This design was run with a modified .lib file in place of the original IHP SG13G2 PDK's. Gate delays, capacitances and power were changed (see the excerpt below), so these are not the results of the original IHP SG13G2. The PDK's .lef, .gds and wire RC files are unchanged.

`config.mk`:
```
export PLATFORM = ihp-sg13g2
export DESIGN_NAME = sqrt_iter_unit
export DESIGN_NICKNAME = d
export VERILOG_FILES = /design/src/rtl/sqrt_pkg.sv /design/src/rtl/sqrt_iter_datapath.sv /design/src/rtl/sqrt_iter_unit.sv
export SDC_FILE = /design/constraint.sdc
export NUM_CORES = 1
export LEC_CHECK = 0
export BUFFER_PORTS_ARGS = -buffer_cell sg13g2_buf_2
export CORE_MARGIN = 35
export CORE_UTILIZATION = 50
export DETAILED_ROUTE_END_ITERATION = 10
export HOLD_SLACK_MARGIN = 0.03
export LIB_FILES = /design/modified/sg13g2_stdcell_typ_1p20V_25C.lib
export PLACE_DENSITY = 0.74
export SYNTH_ARGS = -nofsm -noshare
export SYNTH_HDL_FRONTEND = slang
export SYNTH_HIERARCHICAL = 1
export SYNTH_SLANG_ARGS = --single-unit
```
`constraint.sdc`:
```
create_clock -name clock -period 1 [get_ports clock]
set_input_delay 0.1 -clock clock [delete_from_list [all_inputs] [get_ports clock]]
set_output_delay 0.1 -clock clock [all_outputs]
set_load 0.01 [all_outputs]
```
`src/rtl/sqrt_pkg.sv`:
```
// -----------------------------------------------------------------------------
// sqrt_pkg
// Shared types and helpers for the iterative square-root unit.
//   state_t   : controller states (IDLE, ITER, DONE)
//   cnt_width : width of the iteration counter for a given radicand width
// -----------------------------------------------------------------------------
package sqrt_pkg;

  typedef enum logic [1:0] {
    IDLE = 2'd0,
    ITER = 2'd1,
    DONE = 2'd2
  } state_t;

  // The counter runs from WIDTH/2-1 down to 0.
  // At least one bit is kept so the counter always exists.
  function automatic int cnt_width(input int width);
    return (width / 2 > 1) ? $clog2(width / 2) : 1;
  endfunction

endpackage

```
`src/rtl/sqrt_iter_datapath.sv`:
```
// -----------------------------------------------------------------------------
// sqrt_iter_datapath
// Radicand, root and remainder registers plus the trial subtractor of the
// digit-by-digit (radix-4 input, radix-2 root) square-root recurrence.
// Ports:
//   clock, reset : clock and synchronous active-high reset
//   load         : capture din and clear root/remainder
//   step         : perform one recurrence step (consumes top 2 radicand bits)
//   din          : unsigned radicand, WIDTH bits
//   root         : partial/final root, WIDTH/2 bits
//   rem          : partial/final remainder, WIDTH/2+1 bits
// -----------------------------------------------------------------------------
module sqrt_iter_datapath
  import sqrt_pkg::*;
#(
  parameter int WIDTH = 16
) (
  input  logic               clock,
  input  logic               reset,
  input  logic               load,
  input  logic               step,
  input  logic [WIDTH-1:0]   din,
  output logic [WIDTH/2-1:0] root,
  output logic [WIDTH/2:0]   rem
);

  localparam int HW = WIDTH / 2;
  localparam int AW = HW + 2;  // trial/remainder arithmetic width

  logic [WIDTH-1:0] rad_q;
  logic [HW-1:0]    root_q;
  logic [AW-1:0]    rem_q;

  logic [AW-1:0]    r_trial;
  logic [AW-1:0]    t_trial;
  logic             take;
  logic [AW-1:0]    rem_next;
  logic [HW-1:0]    root_next;

  // NOTE: every signal assigned in always_comb gets a value on every path
  // (defaults first), so no latch is inferred.
  always_comb begin
    r_trial   = '0;
    t_trial   = '0;
    take      = 1'b0;
    rem_next  = rem_q;
    root_next = root_q;

    r_trial   = (rem_q << 2) | AW'(rad_q[WIDTH-1 -: 2]);
    t_trial   = (AW'(root_q) << 2) | AW'(1);
    take      = (r_trial >= t_trial);
    rem_next  = take ? (r_trial - t_trial) : r_trial;
    root_next = {root_q[HW-2:0], take};
  end

  // NOTE: registered state uses non-blocking assignments only.
  // NOTE: these are a handful of flops, not a memory, so they are all reset
  // to give a clean root=0 / rem=0 after reset and after an aborted job.
  always_ff @(posedge clock) begin
    if (reset) begin
      rad_q  <= '0;
      root_q <= '0;
      rem_q  <= '0;
    end else if (load) begin
      rad_q  <= din;
      root_q <= '0;
      rem_q  <= '0;
    end else if (step) begin
      rad_q  <= rad_q << 2;
      root_q <= root_next;
      rem_q  <= rem_next;
    end
  end

  assign root = root_q;
  // The final remainder is at most 2*root, so the top bit of rem_q is only
  // ever used by intermediate r' values.
  assign rem  = rem_q[HW:0];

endmodule

```
`src/rtl/sqrt_iter_unit.sv`:
```
// -----------------------------------------------------------------------------
// sqrt_iter_unit
// Iterative integer square root: root = floor(sqrt(din)), fixed latency of
// WIDTH/2+1 cycles from accept to the valid pulse.
// Ports:
//   clock, reset : clock and synchronous active-high reset
//   start        : request; accepted only while ready=1
//   din          : unsigned radicand (WIDTH bits, WIDTH even, 4..32)
//   ready        : high in IDLE
//   busy         : high in ITER and DONE
//   valid        : one-cycle pulse with the completed result
//   root         : floor(sqrt(din)), held until the next accept
//   rem          : din - root*root (only when SQRT_REMAINDER_EN is defined)
// Configuration macro: SQRT_REMAINDER_EN exposes the rem port.
// -----------------------------------------------------------------------------
module sqrt_iter_unit
  import sqrt_pkg::*;
#(
  parameter int WIDTH = 16
) (
  input  logic               clock,
  input  logic               reset,
  input  logic               start,
  input  logic [WIDTH-1:0]   din,
  output logic               ready,
  output logic               busy,
  output logic               valid,
  output logic [WIDTH/2-1:0] root
`ifdef SQRT_REMAINDER_EN
  ,
  output logic [WIDTH/2:0]   rem
`endif
);

  localparam int                CNT_W    = cnt_width(WIDTH);
  localparam logic [CNT_W-1:0]  CNT_INIT = CNT_W'(WIDTH / 2 - 1);

  state_t           state_q;
  state_t           state_d;
  logic [CNT_W-1:0] cnt_q;
  logic             load;
  logic             step;
  logic [WIDTH/2:0] rem_int;

  always_ff @(posedge clock) begin
    if (reset) begin
      state_q <= IDLE;
      cnt_q   <= '0;
    end else begin
      state_q <= state_d;
      if (load) begin
        cnt_q <= CNT_INIT;
      end else if (step) begin
        cnt_q <= cnt_q - 1'b1;
      end
    end
  end

  always_comb begin
    state_d = state_q;
    load    = 1'b0;
    step    = 1'b0;
    unique case (state_q)
      IDLE: begin
        if (start) begin
          load    = 1'b1;
          state_d = ITER;
        end
      end
      ITER: begin
        step = 1'b1;
        // Counter was loaded with WIDTH/2-1, so the step taken while it reads
        // 0 is the WIDTH/2-th and last one.
        if (cnt_q == '0) begin
          state_d = DONE;
        end
      end
      DONE: begin
        state_d = IDLE;
      end
      default: begin
        state_d = IDLE;
      end
    endcase
  end

  assign ready = (state_q == IDLE);
  assign busy  = (state_q == ITER) || (state_q == DONE);
  assign valid = (state_q == DONE);

  sqrt_iter_datapath #(
    .WIDTH (WIDTH)
  ) u_datapath (
    .clock (clock),
    .reset (reset),
    .load  (load),
    .step  (step),
    .din   (din),
    .root  (root),
    .rem   (rem_int)
  );

`ifdef SQRT_REMAINDER_EN
  assign rem = rem_int;
`else
  // Remainder register still exists internally; its value is simply not exported.
  logic rem_unused;
  assign rem_unused = ^rem_int;
`endif

endmodule

```
`ihp-sg13g2_excerpts/config.mk`:
```
# Some lines of ihp-sg13g2/config.mk
# A value set with ?= is a default, which the design's own settings replace.
export DONT_USE_CELLS += \
sg13g2_lgcp_1 \
sg13g2_sighold \
sg13g2_slgcp_1 \
sg13g2_dfrbp_2
export CORE_MARGIN ?= 17.5
export PLACE_DENSITY ?= 0.65
export MIN_ROUTING_LAYER    ?= Metal2
export MAX_ROUTING_LAYER    ?= Metal5
```
`ihp-sg13g2_excerpts/tech.lef`:
```
# Some lines of ihp-sg13g2/lef/sg13g2_tech.lef
LAYER Metal1
  TYPE ROUTING ;
  DIRECTION HORIZONTAL ;
  PITCH 0.42 ;
  WIDTH 0.16 ;
END Metal1
LAYER Metal2
  TYPE ROUTING ;
  DIRECTION VERTICAL ;
  PITCH 0.48 ;
  WIDTH 0.20 ;
END Metal2
LAYER Metal3
  TYPE ROUTING ;
  DIRECTION HORIZONTAL ;
  PITCH 0.42 ;
  WIDTH 0.20 ;
END Metal3
LAYER Metal4
  TYPE ROUTING ;
  DIRECTION VERTICAL ;
  PITCH 0.48 ;
  WIDTH 0.20 ;
END Metal4
LAYER Metal5
  TYPE ROUTING ;
  DIRECTION HORIZONTAL ;
  PITCH 0.42 ;
  WIDTH 0.20 ;
END Metal5
# Some lines of ihp-sg13g2/lef/sg13g2_stdcell.lef
SITE CoreSite
  CLASS CORE ;
  SIZE 0.48 BY 3.78 ;
END CoreSite
```
`ihp-sg13g2_excerpts/setRC.tcl`:
```
# Some lines of ihp-sg13g2/setRC.tcl
# Resistance in kohm and capacitance in pF, per um of wire. Final timing uses extracted values instead.
set_layer_rc -layer Metal2 -resistance 2.53519E-03 -capacitance 1.69121E-04
set_layer_rc -layer Metal3 -resistance 1.54329E-03 -capacitance 1.82832E-04
set_layer_rc -layer Metal4 -resistance 6.31424E-04 -capacitance 1.66454E-04
set_layer_rc -layer Metal5 -resistance 6.84051E-04 -capacitance 8.57431E-05
set_wire_rc -signal -resistance 2.07259E-03 -capacitance 1.73072E-04
set_wire_rc -clock -resistance 2.48603E-03 -capacitance 1.44812E-04
```
`ihp-sg13g2_excerpts/modified/cells.lib`:
```
/* modified .lib: these are not the original PDK's values */
/* Excerpt of the modified library that the flow read. Cells: for some kinds of gate, the type with
   the most total area after synthesis of the first run. Some cells of the worst setup path after
   synthesis of the first run are included. Some of that path's arcs have their delay table, with
   only the index points near the path's slews and loads. Where several tables fit an arc's edges,
   the slowest sets its delay; tables that set no delay on this path are left out. Further tables
   are examples, with their first few index points only. Everything else is left out. */
/* /design/modified/sg13g2_stdcell_typ_1p20V_25C.lib (modified) */
library (sg13g2_stdcell_typ_1p20V_25C) {
  delay_model : table_lookup;
  capacitive_load_unit (1,pf);
  leakage_power_unit : "1pW";
  time_unit : "1ns";
  voltage_unit : "1V";
  input_threshold_pct_fall : 50;
  input_threshold_pct_rise : 50;
  nom_voltage : 1.2;
  output_threshold_pct_fall : 50;
  output_threshold_pct_rise : 50;
  slew_lower_threshold_pct_fall : 20;
  slew_lower_threshold_pct_rise : 20;
  slew_upper_threshold_pct_fall : 80;
  slew_upper_threshold_pct_rise : 80;
  power_lut_template (POWER_7x7ds1) {
    variable_1 : input_transition_time;
    variable_2 : total_output_net_capacitance;
  }
  lu_table_template (TIMING_DELAY_7x7ds1) {
    variable_1 : input_net_transition;
    variable_2 : total_output_net_capacitance;
  }
  power_lut_template (passive_POWER_7x1ds1) {
    variable_1 : input_transition_time;
  }
  cell (sg13g2_a21oi_1) {
    area : 9.072;
    cell_leakage_power : 160.268;
    pin (Y) {
      direction : "output";
      function : "!((A1*A2)+B1)";
      internal_power () {
        related_pin : "B1";
        rise_power (POWER_7x7ds1) {
          index_1 ("0.0186, 0.0966");
          index_2 ("0.001, 0.0234");
          values ( \
            "0.00158744, 0.00190417", \
            "0.00154536, 0.00172801" \
          );
        }
      }
    }
    pin (A1) {
      direction : "input";
      capacitance : 0.00322489;
    }
    pin (A2) {
      direction : "input";
      capacitance : 0.00326295;
    }
    pin (B1) {
      direction : "input";
      capacitance : 0.00307977;
    }
  }
  cell (sg13g2_a221oi_1) {
    area : 14.5152;
    pin (Y) {
      direction : "output";
      function : "!((A1*A2)+(B1*B2)+C1)";
      timing () {
        related_pin : "A1";
        timing_sense : negative_unate;
        timing_type : combinational;
        when : "(A2 * B1 * !B2 * !C1)";
        cell_rise (TIMING_DELAY_7x7ds1) {
          index_1 ("0.0186, 0.0966, 0.174");
          index_2 ("0.001, 0.0234");
          values ( \
            "0.0800925, 0.230513", \
            "0.101353, 0.25335", \
            "0.116108, 0.270565" \
          );
        }
      }
    }
    pin (A1) {
      direction : "input";
      capacitance : 0.00317421;
    }
    pin (A2) {
      direction : "input";
      capacitance : 0.00321264;
    }
    pin (B1) {
      direction : "input";
      capacitance : 0.00312925;
    }
    pin (B2) {
      direction : "input";
      capacitance : 0.00323203;
    }
    pin (C1) {
      direction : "input";
      capacitance : 0.00305581;
    }
  }
  cell (sg13g2_and3_1) {
    area : 12.7008;
    cell_leakage_power : 156.928;
    pin (X) {
      direction : "output";
      function : "(A*B*C)";
      timing () {
        related_pin : "A";
        timing_sense : positive_unate;
        timing_type : combinational;
        cell_rise (TIMING_DELAY_7x7ds1) {
          index_1 ("0.0186, 0.0966");
          index_2 ("0.001, 0.0234");
          values ( \
            "0.0836074, 0.153922", \
            "0.113181, 0.183971" \
          );
        }
      }
    }
    pin (A) {
      direction : "input";
      capacitance : 0.00213;
    }
    pin (B) {
      direction : "input";
      capacitance : 0.0021121;
    }
    pin (C) {
      direction : "input";
      capacitance : 0.00211888;
    }
  }
  cell (sg13g2_buf_1) {
    area : 7.2576;
    cell_leakage_power : 176.507;
    pin (X) {
      direction : "output";
      function : "A";
      timing () {
        related_pin : "A";
        timing_sense : positive_unate;
        timing_type : combinational;
        cell_rise (TIMING_DELAY_7x7ds1) {
          index_1 ("0.0186, 0.0966");
          index_2 ("0.001, 0.0234, 0.039");
          values ( \
            "0.0372757, 0.0864863, 0.119168", \
            "0.0622307, 0.111921, 0.144656" \
          );
        }
      }
    }
    pin (A) {
      direction : "input";
      capacitance : 0.0024671;
    }
  }
  cell (sg13g2_dfrbpq_1) {
    area : 48.9888;
    cell_leakage_power : 403.308;
    pin (Q) {
      direction : "output";
      function : "IQ";
      timing () {
        related_pin : "CLK";
        timing_sense : non_unate;
        timing_type : rising_edge;
        cell_fall (TIMING_DELAY_7x7ds1) {
          index_1 ("0.0186, 0.0966");
          index_2 ("0.0234, 0.039");
          values ( \
            "0.117106, 0.136489", \
            "0.138238, 0.157698" \
          );
        }
      }
    }
    pin (CLK) {
      direction : "input";
      capacitance : 0.00318513;
      internal_power () {
        rise_power (passive_POWER_7x1ds1) {
          index_1 ("0.0186, 0.0966");
          values ( \
            "0.0086165, 0.00831519" \
          );
        }
      }
    }
    pin (D) {
      direction : "input";
      capacitance : 0.00163256;
    }
    pin (RESET_B) {
      direction : "input";
      capacitance : 0.00584966;
    }
    ff (IQ,IQN) {
      clear : "RESET_B'";
      clocked_on : "CLK";
      next_state : "D";
    }
  }
  cell (sg13g2_inv_1) {
    area : 5.4432;
    cell_leakage_power : 66.1534;
    pin (Y) {
      direction : "output";
      function : "!(A)";
      timing () {
        related_pin : "A";
        timing_sense : negative_unate;
        timing_type : combinational;
        cell_rise (TIMING_DELAY_7x7ds1) {
          index_1 ("0.0186, 0.0966, 0.174");
          index_2 ("0.001, 0.0234");
          values ( \
            "0.0170687, 0.0704644", \
            "0.0330617, 0.105725", \
            "0.0410512, 0.133655" \
          );
        }
      }
    }
    pin (A) {
      direction : "input";
      capacitance : 0.00283878;
    }
  }
  cell (sg13g2_mux2_1) {
    area : 18.144;
    cell_leakage_power : 199.535;
    pin (X) {
      direction : "output";
      function : "(!S*A0)+(S*A1)";
      timing () {
        related_pin : "S";
        timing_sense : negative_unate;
        timing_type : combinational;
        when : "(A0 * !A1)";
        cell_fall (TIMING_DELAY_7x7ds1) {
          index_1 ("0.0186, 0.0966, 0.174");
          index_2 ("0.001, 0.0234, 0.039");
          values ( \
            "0.0970249, 0.143279, 0.168568", \
            "0.120394, 0.166598, 0.191972", \
            "0.135286, 0.181407, 0.206886" \
          );
        }
      }
    }
    pin (A0) {
      direction : "input";
      capacitance : 0.0030308;
    }
    pin (A1) {
      direction : "input";
      capacitance : 0.00314422;
    }
    pin (S) {
      direction : "input";
      capacitance : 0.00550484;
    }
  }
  cell (sg13g2_nand2_1) {
    area : 7.2576;
    cell_leakage_power : 113.744;
    pin (Y) {
      direction : "output";
      function : "!(A*B)";
      internal_power () {
        related_pin : "B";
        rise_power (POWER_7x7ds1) {
          index_1 ("0.0186, 0.0966, 0.174");
          index_2 ("0.001, 0.0234");
          values ( \
            "0.00143861, 0.00154742", \
            "0.00132611, 0.00144703", \
            "0.0014119, 0.00140155" \
          );
        }
      }
    }
    pin (A) {
      direction : "input";
      capacitance : 0.00265506;
    }
    pin (B) {
      direction : "input";
      capacitance : 0.00273987;
    }
  }
  cell (sg13g2_nand2b_1) {
    area : 9.072;
    pin (Y) {
      direction : "output";
      function : "!(!A_N*B)";
      timing () {
        related_pin : "A_N";
        timing_sense : positive_unate;
        timing_type : combinational;
        cell_fall (TIMING_DELAY_7x7ds1) {
          index_1 ("0.0186, 0.0966");
          index_2 ("0.001, 0.0234, 0.039");
          values ( \
            "0.0538793, 0.13647, 0.191578", \
            "0.081578, 0.164679, 0.219919" \
          );
        }
      }
    }
    pin (A_N) {
      direction : "input";
      capacitance : 0.00206281;
    }
    pin (B) {
      direction : "input";
      capacitance : 0.00278334;
    }
  }
  cell (sg13g2_nor3_1) {
    area : 9.072;
    cell_leakage_power : 76.0673;
    pin (Y) {
      direction : "output";
      function : "!(A+B+C)";
    }
    pin (A) {
      direction : "input";
      capacitance : 0.00264966;
    }
    pin (B) {
      direction : "input";
      capacitance : 0.00265959;
    }
    pin (C) {
      direction : "input";
      capacitance : 0.00255091;
    }
  }
  cell (sg13g2_nor4_1) {
    area : 10.8864;
    pin (Y) {
      direction : "output";
      function : "!(A+B+C+D)";
      timing () {
        related_pin : "B";
        timing_sense : negative_unate;
        timing_type : combinational;
        cell_rise (TIMING_DELAY_7x7ds1) {
          index_1 ("0.0186, 0.0966");
          index_2 ("0.001, 0.0234");
          values ( \
            "0.0954368, 0.324922", \
            "0.11699, 0.347532" \
          );
        }
      }
    }
    pin (A) {
      direction : "input";
      capacitance : 0.00262834;
    }
    pin (B) {
      direction : "input";
      capacitance : 0.00264264;
    }
    pin (C) {
      direction : "input";
      capacitance : 0.00261565;
    }
    pin (D) {
      direction : "input";
      capacitance : 0.00249268;
    }
  }
  cell (sg13g2_o21ai_1) {
    area : 9.072;
    cell_leakage_power : 110.177;
    pin (Y) {
      direction : "output";
      function : "!((A1+A2)*B1)";
      timing () {
        related_pin : "B1";
        timing_sense : negative_unate;
        timing_type : combinational;
        when : "(!A1 * A2)";
        cell_rise (TIMING_DELAY_7x7ds1) {
          index_1 ("0.0186, 0.0966");
          index_2 ("0.001, 0.0234");
          values ( \
            "0.0170373, 0.067511", \
            "0.0324948, 0.0957164" \
          );
        }
      }
    }
    pin (A1) {
      direction : "input";
      capacitance : 0.00306811;
    }
    pin (A2) {
      direction : "input";
      capacitance : 0.00303995;
    }
    pin (B1) {
      direction : "input";
      capacitance : 0.00292076;
    }
  }
  cell (sg13g2_or2_1) {
    area : 9.072;
    cell_leakage_power : 116.044;
    pin (X) {
      direction : "output";
      function : "(A+B)";
      timing () {
        related_pin : "A";
        timing_sense : positive_unate;
        timing_type : combinational;
        cell_rise (TIMING_DELAY_7x7ds1) {
          index_1 ("0.0186, 0.0966");
          index_2 ("0.001, 0.0234, 0.039");
          values ( \
            "0.0315654, 0.068511, 0.0928334", \
            "0.052377, 0.0896157, 0.113968" \
          );
        }
      }
    }
    pin (A) {
      direction : "input";
      capacitance : 0.00313531;
    }
    pin (B) {
      direction : "input";
      capacitance : 0.00291734;
    }
  }
  cell (sg13g2_tiehi) {
    area : 7.2576;
    cell_leakage_power : 72.5826;
    pin (L_HI) {
      direction : "output";
      function : "1";
    }
  }
  cell (sg13g2_xnor2_1) {
    area : 14.5152;
    cell_leakage_power : 309.68;
    pin (Y) {
      direction : "output";
      function : "!(A^B)";
      timing () {
        related_pin : "A";
        timing_sense : non_unate;
        timing_type : combinational;
        cell_rise (TIMING_DELAY_7x7ds1) {
          index_1 ("0.0186, 0.0966");
          index_2 ("0.001, 0.0234, 0.039");
          values ( \
            "0.0326377, 0.111849, 0.165808", \
            "0.0491627, 0.13115, 0.185327" \
          );
        }
      }
    }
    pin (A) {
      direction : "input";
      capacitance : 0.00612775;
    }
    pin (B) {
      direction : "input";
      capacitance : 0.00554626;
    }
  }
}
```
Results with the modified .lib:
# Use of the excerpt's cells after synthesis of the first run
[synth_cell_usage] lib_cell="dfrbpq_1" count=38 area_um2=1861.6
[synth_cell_usage] lib_cell="nand2_1" count=57 area_um2=413.7
[synth_cell_usage] lib_cell="a21oi_1" count=41 area_um2=372.0
[synth_cell_usage] lib_cell="mux2_1" count=15 area_um2=272.2
[synth_cell_usage] lib_cell="buf_1" count=22 area_um2=159.7
[synth_cell_usage] lib_cell="o21ai_1" count=16 area_um2=145.2
[synth_cell_usage] lib_cell="nor3_1" count=12 area_um2=108.9
[synth_cell_usage] lib_cell="nand2b_1" count=10 area_um2=90.7
[synth_cell_usage] lib_cell="a221oi_1" count=6 area_um2=87.1
[synth_cell_usage] lib_cell="or2_1" count=8 area_um2=72.6
[synth_cell_usage] lib_cell="inv_1" count=13 area_um2=70.8
[synth_cell_usage] lib_cell="xnor2_1" count=4 area_um2=58.1
[synth_cell_usage] lib_cell="and3_1" count=3 area_um2=38.1
[synth_cell_usage] lib_cell="nor4_1" count=2 area_um2=21.8
[synth_cell_usage] lib_cell="tiehi" count=2 area_um2=14.5
[synth_cell_usage] lib_cell="types not in the excerpt (17)" count=67 area_um2=685.8
[synth_cell_usage] lib_cell="all cells" count=316 area_um2=4472.4

# Slew, load and delay along the worst setup path after synthesis of the first run
# OpenSTA, ideal clock, no wires.
[synth_path_start] path_type="register -> register" launch_clock_arrival_ns=0.0000
[synth_path_arcs] lib_cell="dfrbpq_1" pins="CLK -> Q" edges="rise -> fall" input_slew_ns=0.0000 fanout=11 load_cap_pF=0.0350 arc_delay_ns=0.1265 t_out_ns=0.1265
[synth_path_arcs] lib_cell="nand2b_1" pins="A_N -> Y" edges="fall -> fall" input_slew_ns=0.0634 fanout=4 load_cap_pF=0.0114 arc_delay_ns=0.1084 t_out_ns=0.2349
[synth_path_arcs] lib_cell="a21o_1" pins="A1 -> X" edges="fall -> fall" input_slew_ns=0.0691 fanout=5 load_cap_pF=0.0142 arc_delay_ns=0.1119 t_out_ns=0.3468
[synth_path_arcs] lib_cell="a221oi_1" pins="A1 -> Y" edges="fall -> rise" input_slew_ns=0.0449 fanout=2 load_cap_pF=0.0060 arc_delay_ns=0.1212 t_out_ns=0.4680
[synth_path_arcs] lib_cell="a21oi_1" pins="B1 -> Y" edges="rise -> fall" input_slew_ns=0.1092 fanout=5 load_cap_pF=0.0151 arc_delay_ns=0.0723 t_out_ns=0.5403
[synth_path_arcs] lib_cell="nor4_1" pins="B -> Y" edges="fall -> rise" input_slew_ns=0.0824 fanout=1 load_cap_pF=0.0056 arc_delay_ns=0.1599 t_out_ns=0.7002
[synth_path_arcs] lib_cell="mux2_1" pins="S -> X" edges="rise -> fall" input_slew_ns=0.1348 fanout=1 load_cap_pF=0.0028 arc_delay_ns=0.1315 t_out_ns=0.8317
[synth_path_arcs] lib_cell="o21ai_1" pins="B1 -> Y" edges="fall -> rise" input_slew_ns=0.0249 fanout=1 load_cap_pF=0.0016 arc_delay_ns=0.0197 t_out_ns=0.8514
[synth_capture] t_arrival_ns=0.8514 required_time_ns=0.9320 path_slack_ns=0.0806

Results with the modified .lib:
==> results of run 1 <==
flip-flops by register name, summed over array words and instances (netlist names):
name              count
state_q               2
u_datapath/root       8
u_datapath/rem_q      8
cnt_q                 3
u_datapath/rad_q     16
worst max-delay path, cell delays in order (launching register included):
cell	delay (ns)
dfrbpq_1	0.12
nand2b_1	0.10
and2_1	0.08
a221oi_1	0.14
a21oi_1	0.11
nor3_1	0.15
mux2_1	0.15
o21ai_1	0.02
stage by stage:
step                instances  util, %
finish                    384     63.3
global placement          369     60.8
floorplan                 326        -
detailed placement        369     60.8
CTS                       382     62.9
global route              384     63.3
final timing paths:
| kind | start | end | slack (ns) | depth (start not counted) |
|---|---|---|---|---|
| worst max-delay path | u_datapath/root[6]$_SDFFE_PP0P_ | u_datapath/rem_q[1]$_SDFFE_PP0P_ | 0.06 | 7 |
| worst min-delay path | din[5] | u_datapath/rad_q[5]$_SDFFE_PP0P_ | 0.06 | 3 |
| worst max register to register | u_datapath/root[6]$_SDFFE_PP0P_ | u_datapath/rem_q[1]$_SDFFE_PP0P_ | 0.06 | 7 |
| worst min register to register | u_datapath/root[7]$_SDFFE_PP0P_ | u_datapath/root[7]$_SDFFE_PP0P_ | 0.19 | 2 |
power by group through the flow:
stage	clock network, mW	registers (mW)	logic (mW)
after floorplan	0	1.72	0.458
after global placement	0	1.73	0.613
after detailed placement	0	1.74	0.625
after CTS	0.797	1.72	0.642
after global routing	0.862	1.73	0.735
final	0.772	1.72	0.667
layout make-up:
cell class / count / area, µm²
multi-input combinational: 223 / 2200
tie: 37 / 269
fill: 436 / 2910
inverter: 14 / 81.6
sequential: 37 / 1810
clock buffer: 12 / 158
timing repair buffer: 61 / 499
what timing repair did:
item,4_1_cts,5_1_grt
resized for setup,0,2
endpoints found under the setup margin,3,6
setup buffers,1,2
pin swaps,1,1
layout by cell type, fill, tap and decap left out, types with 3 or more instances in the layout:
master    count
mux2_1       15
nor4_2        3
inv_1        13
tiehi        37
nand2_1      56
nor2b_1       9
and3_1        3
buf_2        34
nand2b_1     10
nand3_1      16
nand3b_1      3
a21oi_1      39
o21ai_1      13
dfrbpq_1     37
or2_1         7
buf_4         9
a21o_1        4
buf_1        30
a221oi_1      5
nor3_1       11
nor2_1       12
xnor2_1       4
routing by layer:
layer   routed length, µm  share of wire (%)
Metal2               4340                 54
Metal3               3460                 43
Metal4                297                3.7
Metal5                  8              0.099
==> impl_metrics.toml, run 1 <==
[sta]
rsz0062_at_grt = "no"
fin_crit_ns = 0.943
finalCritPeriodShare_pct = 94.3
skew_ns = 0.00409
slew_headroom_pct = 92.7
hold_violations = 0
drv_fanout = 0
setup_viol = 0
setup_ws_ns = 0.0572
worst_slew_pin_slew_ns = 0.183
drv_slew = 0
finalSetupTns_ns = 0
fmax_mhz = 1060
hold-worst-slack_ns = 0.0576

[detailed_routing]
drc_errors = 0
via_per_inst = 5.66
routedWlPerCell_um = 21.1
drt_pass1_iterations = 4
dr_total_vias = 2173
wirelength_mm = 8.11
ant_nets = 0
drt_iter0_markers = 93

[placement]
hpwl_mm = 6.50
pre_cts_ws_ns = -0.00979
io_buffers = 29
dpl_cell_area_mm2 = 0.00482
gp_congestion = 0.488

[clocking]
clkSinkCount = 37
htreeDepth = 3
cts_buffer_depth = 2
cts_buffers = 9
insertion_delay_ns = 0.17
clk_pin_slew_ns = 0.03
hold_buffers = 0
clockRootBuffer = "buf_4"
tritoncts = "built"

[die]
die_area_mm2 = 0.0262
tapCellCount = 0
die_w_um = 162
rows = 23
ioPinCount = 30
start_util_pct = 53.0
core_area_mm2 = 0.00793
die_height_um = 162

[critical_path]
critical_path_arrival_ns = 1.04
worstSetupPathType = "register to register"
cp_max_fo = 6
startpoint_type = "register"
worst_setup_path_end_kind = "register"
required_ns = 1.10

[synth]
synth_cells = 291
avgSynthCellArea_um2 = 14.5
ys_warn_count = 4
syn_area_mm2 = 0.00421

[finish]
areaGrowthSynthToFinish_pct = 19.4
n_antenna_cell = 0
final_area_mm2 = 0.00502
nets = 402
drive_gt1_share_pct = 13.5

[power]
p_seq_share_pct = 54.5
peakVddDrop_mv = 20.7
switchingPower_mw = 0.804
pwr-share-clk_pct = 24.4
powerDensity_mw_per_mm2 = 629
switching_share_pct = 25.4
p_leak_nw = 242
finalPower_mw = 3.16
p_int_mw = 2.36
combPwrFrac_pct = 21.1

[status]
status = "complete, no violations"

[run]
cap_violations = 0

[global_routing]
grt.metal4_usage_pct = 0
grt_pass1_vias = 2128
grt_overflow = 0
use_metal3_pct = 6.72
grt_busiest_layer = "Metal2"
antenna_found_initial = 0
grt_pass1_wl_mm = 12.8
track_usage_pct = 4.24
grt_max_degree = 9
use_metal2_pct = 10.6

[min_path]
hp-class = "primary input to register"
(Power assumes the default switching activity.)
==> run 2: changes to the inputs <==
--- a/config.mk
+++ b/config.mk
@@ -11,7 +11,7 @@
 export DETAILED_ROUTE_END_ITERATION = 10
 export HOLD_SLACK_MARGIN = 0.03
 export LIB_FILES = /design/modified/sg13g2_stdcell_typ_1p20V_25C.lib
-export PLACE_DENSITY = 0.74
+export PLACE_DENSITY = 0.76
 export SYNTH_ARGS = -nofsm -noshare
 export SYNTH_HDL_FRONTEND = slang
 export SYNTH_HIERARCHICAL = 1
Results with the modified .lib:
==> run 2 against run 1 <==
  * Sequential cell count is the same
  * Final area shrank 0.14%
  * Worst hold slack lost 0.0096 ns
  * Final cell count shrank 0.78%
  * Sequential share of layout area grew 0.052 points
  * Critical path type unchanged
  * Critical endpoint is now u_datapath/rem_q[5]$_SDFFE_PP0P_
==> impl_metrics.toml, run 2 (synthesis results as in run 1) <==
[min_path]
hp-class = "primary input to register"
whs_path_depth = 2
min_from = "reset"
whs_endpoint = "cnt_q[0]$_SDFFE_PP0P_"

[global_routing]
grt_max_degree = 9
grt_pass1_vias = 2079
track_usage_pct = 4.16
grt_pass1_wl_mm = 12.5
grt_overflow = 0
antenna_found_initial = 0

[critical_path]
worstSetupPathType = "register to register"
required_ns = 1.10
critical_path_arrival_ns = 1.07
worst_setup_path_end_kind = "register"
reg2reg_depth = 7
r2r-start = "u_datapath/rem_q[4]$_SDFFE_PP0P_"
r2r_end = "u_datapath/rem_q[5]$_SDFFE_PP0P_"
startpoint_type = "register"
cp_max_fo = 5
rrSetupSlack_ns = 0.04

[finish]
areaGrowthSynthToFinish_pct = 19.2
final_cell_mix = "nand2_1, a21oi_1, dfrbpq_1, tiehi, buf_2"
final_common_cell = "nand2_1"
n_antenna_cell = 0
instances_no_fill = 381
final_area_mm2 = 0.00501
post-route-util_pct = 63.2
drive_gt1_share_pct = 14.2
largest_reg_flops = 16
regMostFlops = "u_datapath/rad_q"
nets = 399

[clocking]
cts_buffers = 9
htreeDepth = 3
hold_buffers = 0
cts_buffer_depth = 2
clkSinkCount = 37
clk_pin_slew_ns = 0.04
clockRootBuffer = "buf_4"
tritoncts = "built"
insertion_delay_ns = 0.17

[sta]
drv_fanout = 0
setup_viol = 0
finalCritPeriodShare_pct = 96.4
slew_headroom_pct = 92.1
fin_crit_ns = 0.964
hold-worst-slack_ns = 0.0480
hold_violations = 0
skew_ns = 0.00621
setup_ws_ns = 0.0365
fmax_mhz = 1040
drv_slew = 0
finalSetupTns_ns = 0
worst_slew_pin_slew_ns = 0.199

[run]
cap_violations = 0

[die]
die_area_mm2 = 0.0262
die_w_um = 162
ioPinCount = 30
core_area_mm2 = 0.00793
start_util_pct = 53.0
tapCellCount = 0
rows = 23
die_height_um = 162

[power]
p_leak_nw = 245
peakVddDrop_mv = 9.09
powerDensity_mw_per_mm2 = 635
finalPower_mw = 3.19

[placement]
placedCellCount = 366
dpl_cell_area_mm2 = 0.00480
gp_congestion = 0.498
hpwl_mm = 6.25
pre_cts_ws_ns = -0.00752
io_buffers = 29

[detailed_routing]
dr_total_vias = 2099
wirelength_mm = 8.04
dr_wl_metal3_mm = 3.55
routedWlPerCell_um = 21.1
via_per_inst = 5.51
ant_nets = 0
drt_pass1_iterations = 4
dr_wl_metal4_um = 179
drt_iter0_markers = 126
drt-metal2-wl_mm = 4.31
drc_errors = 0

[status]
status = "complete, no violations"
[run 2: critical path, stage by stage, from the launching register on]
cell and delay (ns):
dfrbpq_1 0.13, nand2b_1 0.07, a21o_1 0.11, a221oi_1 0.14, a21oi_1 0.11, nor4_2 0.18
mux2_1 0.14, o21ai_1 0.02
[run 2: cell type report]
class,count,area [µm²]
flip-flops and latches,37,1810
inverters,14,81.6
multi-input cells,223,2220
tie cells,37,269
clock buffers,12,158
repair buffers,58,477
fillers,422,2920
[run 2: per-layer routing]
metal	up-vias	global-route usage [%]	part of all wire, %
Metal1	1165	-	-
Metal2	898	10.1	54
Metal3	36	6.87	44
Metal4	0	0	2.2
Metal5	-	0	0
[run 2: timing repair]
action                                  4_1_cts  5_1_grt
endpoints found under the setup margin        3        7
pin swaps                                     1        2
resized for setup                             0        4
setup buffers                                 0        3
[run 2: worst max-delay path by stage]
stage | from | endpoint | slack [ns] | cells after the start
2_1_floorplan | u_datapath/root[4]$_SDFFE_PP0P_ | u_datapath/rem_q[5]$_SDFFE_PP0P_ | 0.1 | 7
3_3_place_gp | u_datapath/root[0]$_SDFFE_PP0P_ | u_datapath/rem_q[3]$_SDFFE_PP0P_ | 0.07 | 7
3_5_place_dp | u_datapath/root[0]$_SDFFE_PP0P_ | u_datapath/rem_q[0]$_SDFFE_PP0P_ | -0.008 | 7
4_1_cts | u_datapath/root[0]$_SDFFE_PP0P_ | u_datapath/rem_q[0]$_SDFFE_PP0P_ | 0.004 | 7
5_1_grt | u_datapath/root[6]$_SDFFE_PP0P_ | u_datapath/rem_q[5]$_SDFFE_PP0P_ | -0.02 | 7
6_report | u_datapath/rem_q[4]$_SDFFE_PP0P_ | u_datapath/rem_q[5]$_SDFFE_PP0P_ | 0.04 | 7
[run 2: power breakdown]
part           total, mW  internal [mW]  switching, mW
Sequential          1.72           1.67         0.0551
Clock              0.782          0.404          0.378
Combinational      0.679          0.287          0.392
==> run 3: changes to the inputs <==
--- a/config.mk
+++ b/config.mk
@@ -5,13 +5,14 @@
 export SDC_FILE = /design/constraint.sdc
 export NUM_CORES = 1
 export LEC_CHECK = 0
+export ABC_CLOCK_PERIOD_IN_PS = 1000
 export BUFFER_PORTS_ARGS = -buffer_cell sg13g2_buf_2
 export CORE_MARGIN = 35
-export CORE_UTILIZATION = 50
+export CORE_UTILIZATION = 53
 export DETAILED_ROUTE_END_ITERATION = 10
 export HOLD_SLACK_MARGIN = 0.03
 export LIB_FILES = /design/modified/sg13g2_stdcell_typ_1p20V_25C.lib
-export PLACE_DENSITY = 0.76
+export PLACE_DENSITY = 0.79
 export SYNTH_ARGS = -nofsm -noshare
 export SYNTH_HDL_FRONTEND = slang
 export SYNTH_HIERARCHICAL = 1
Results with the modified .lib:
==> run 3 against run 2 <==
  * The run now ends with negative setup slack unresolved
  * Final cell count up 0.52%
  * Combinational power about the same
  * Sequential cell count unchanged
  * Die area down 3.2%
  * Critical endpoint is now u_datapath/rem_q[3]$_SDFFE_PP0P_
  * Clock power about the same
  * Non-clock buffer count up 2
  * Worst hold slack better by 0.013 ns
  * Sequential power about the same
  * Global-route usage up 0.070 points
==> impl_metrics.toml, run 3 (synthesis results as in run 1) <==
[finish]
post-route-util_pct = 68.0
nets = 401
regMostFlops = "u_datapath/rad_q"
areaGrowthSynthToFinish_pct = 19.3
largest_reg_flops = 16
final_common_cell = "nand2_1"
final_cell_mix = "nand2_1, a21oi_1, tiehi"
n_antenna_cell = 0
instances_no_fill = 383
drive_gt1_share_pct = 14.4
fillers = 384

[power]
powerDensity_mw_per_mm2 = 634
p_leak_nw = 208
peakVddDrop_mv = 5.05
finalPower_mw = 3.18

[die]
ioPinCount = 30
core_area_mm2 = 0.00738
tapCellCount = 0
die_w_um = 159
die_area_mm2 = 0.0253
rows = 22
die_height_um = 159
start_util_pct = 57.0

[detailed_routing]
via_per_inst = 5.55
routedWlPerCell_um = 21.0
drt_iter0_markers = 105
wirelength_mm = 8.05
dr_total_vias = 2126
drt_pass1_iterations = 4
ant_nets = 0
drc_errors = 0

[global_routing]
grt_pass1_vias = 2067
grt_overflow = 0
grt_max_degree = 9
track_usage_pct = 4.23
antenna_found_initial = 0
grt_pass1_wl_mm = 12.6

[placement]
io_buffers = 29
placedCellCount = 369
gp_congestion = 0.493
pre_cts_ws_ns = -0.0252
hpwl_mm = 6.35

[critical_path]
r2r_end = "u_datapath/rem_q[3]$_SDFFE_PP0P_"
required_ns = 1.10
startpoint_type = "register"
worst_setup_path_end_kind = "register"
rrSetupSlack_ns = -0.02
critical_path_arrival_ns = 1.12
worstSetupPathType = "register to register"
reg2reg_depth = 9
r2r-start = "u_datapath/rem_q[0]$_SDFFE_PP0P_"
cp_max_fo = 5

[sta]
fmax_mhz = 985
finalCritPeriodShare_pct = 102
slew_headroom_pct = 92.9
drv_slew = 0
worst_slew_pin_slew_ns = 0.178
skew_ns = 0.00494
finalSetupTns_ns = -0.0271
fin_crit_ns = 1.02
hold_violations = 0
setup_ws_ns = -0.0154
drv_fanout = 0
setup_viol = 2

[clocking]
clockRootBuffer = "buf_4"
insertion_delay_ns = 0.17
cts_buffer_depth = 2
clkSinkCount = 37
hold_buffers = 0
clk_pin_slew_ns = 0.03
htreeDepth = 3
cts_buffers = 9
tritoncts = "built"

[run]
cap_violations = 0

[min_path]
whs_endpoint = "u_datapath/rad_q[5]$_SDFFE_PP0P_"
whs_path_depth = 3
min_from = "din[5]"
hp-class = "primary input to register"

[status]
failed_checks = "negative setup slack"
status = "finished, violations left"
==> run 3: cell count changes in the layout (fill, tap and decap cells not counted) <==
cell | before | now
dfrbpq_1 | 37 | 36
nor2_2 | 2 | 1
buf_2 | 34 | 36
nor3_1 | 9 | 11
nor3_2 | 2 | 0
nor2b_2 | 0 | 1
nor2b_1 | 9 | 8
nor2_1 | 12 | 13
dfrbpq_2 | 0 | 1
==> run 3: how the worst max path moves through the flow <==
stage,start,to,slack (ns),cells past startpoint
after floorplan,u_datapath/root[4]$_SDFFE_PP0P_,u_datapath/rem_q[5]$_SDFFE_PP0P_,0.1,7
after global placement,u_datapath/root[0]$_SDFFE_PP0P_,u_datapath/rem_q[3]$_SDFFE_PP0P_,0.04,7
after detailed placement,u_datapath/root[0]$_SDFFE_PP0P_,u_datapath/rem_q[3]$_SDFFE_PP0P_,-0.03,7
after CTS,u_datapath/root[0]$_SDFFE_PP0P_,u_datapath/rem_q[6]$_SDFFE_PP0P_,0.03,8
after global routing,u_datapath/rem_q[0]$_SDFFE_PP0P_,u_datapath/rem_q[2]$_SDFFE_PP0P_,-0.06,9
final,u_datapath/rem_q[0]$_SDFFE_PP0P_,u_datapath/rem_q[3]$_SDFFE_PP0P_,-0.02,9
==> run 3: cell type report <==
cell class	count	area (µm²)	area share (%)
Multi-Input combinational cell	223	2200	43.9
Inverter	14	81.6	1.63
Tie cell	37	269	5.35
Sequential cell	37	1810	36.2
Clock buffer	12	158	3.15
Timing Repair Buffer	60	495	9.87
==> run 3: critical path, cell delays in order (launching register included) <==
cell      delay [ns]
dfrbpq_1        0.11
nand2b_1        0.10
a221oi_1        0.11
buf_2           0.08
nor2_1          0.06
nor4_2          0.15
buf_2           0.11
nor2_2          0.06
and3_1          0.09
or3_1           0.07
==> run 3: power breakdown <==
group | internal [mW] | switching, mW
sequential | 1.67 | 0.0526
combinational | 0.281 | 0.397
clock | 0.404 | 0.377
==> run 3: metrics by stage <==
| step | hold WS, ns | cell area (µm²) |
|---|---|---|
| after floorplan | 0.133 | 4460 |
| after global placement | 0.186 | 4830 |
| after detailed placement | 0.191 | 4830 |
| after CTS | 0.0534 | 4990 |
| after global routing | 0.0496 | 5020 |
| final | 0.0615 | 5020 |
==> run 3: layer usage <==
layer	wire length, µm	GRT usage, %
Metal5	6	0
Metal4	246	0
Metal2	4480	10.9
Metal3	3310	6.48
==> run 3: repair_timing <==
action,in CTS,in global routing
setup buffers,1,1
gates resized for setup,0,3
pin swaps,1,1
setup endpoints to repair,4,8
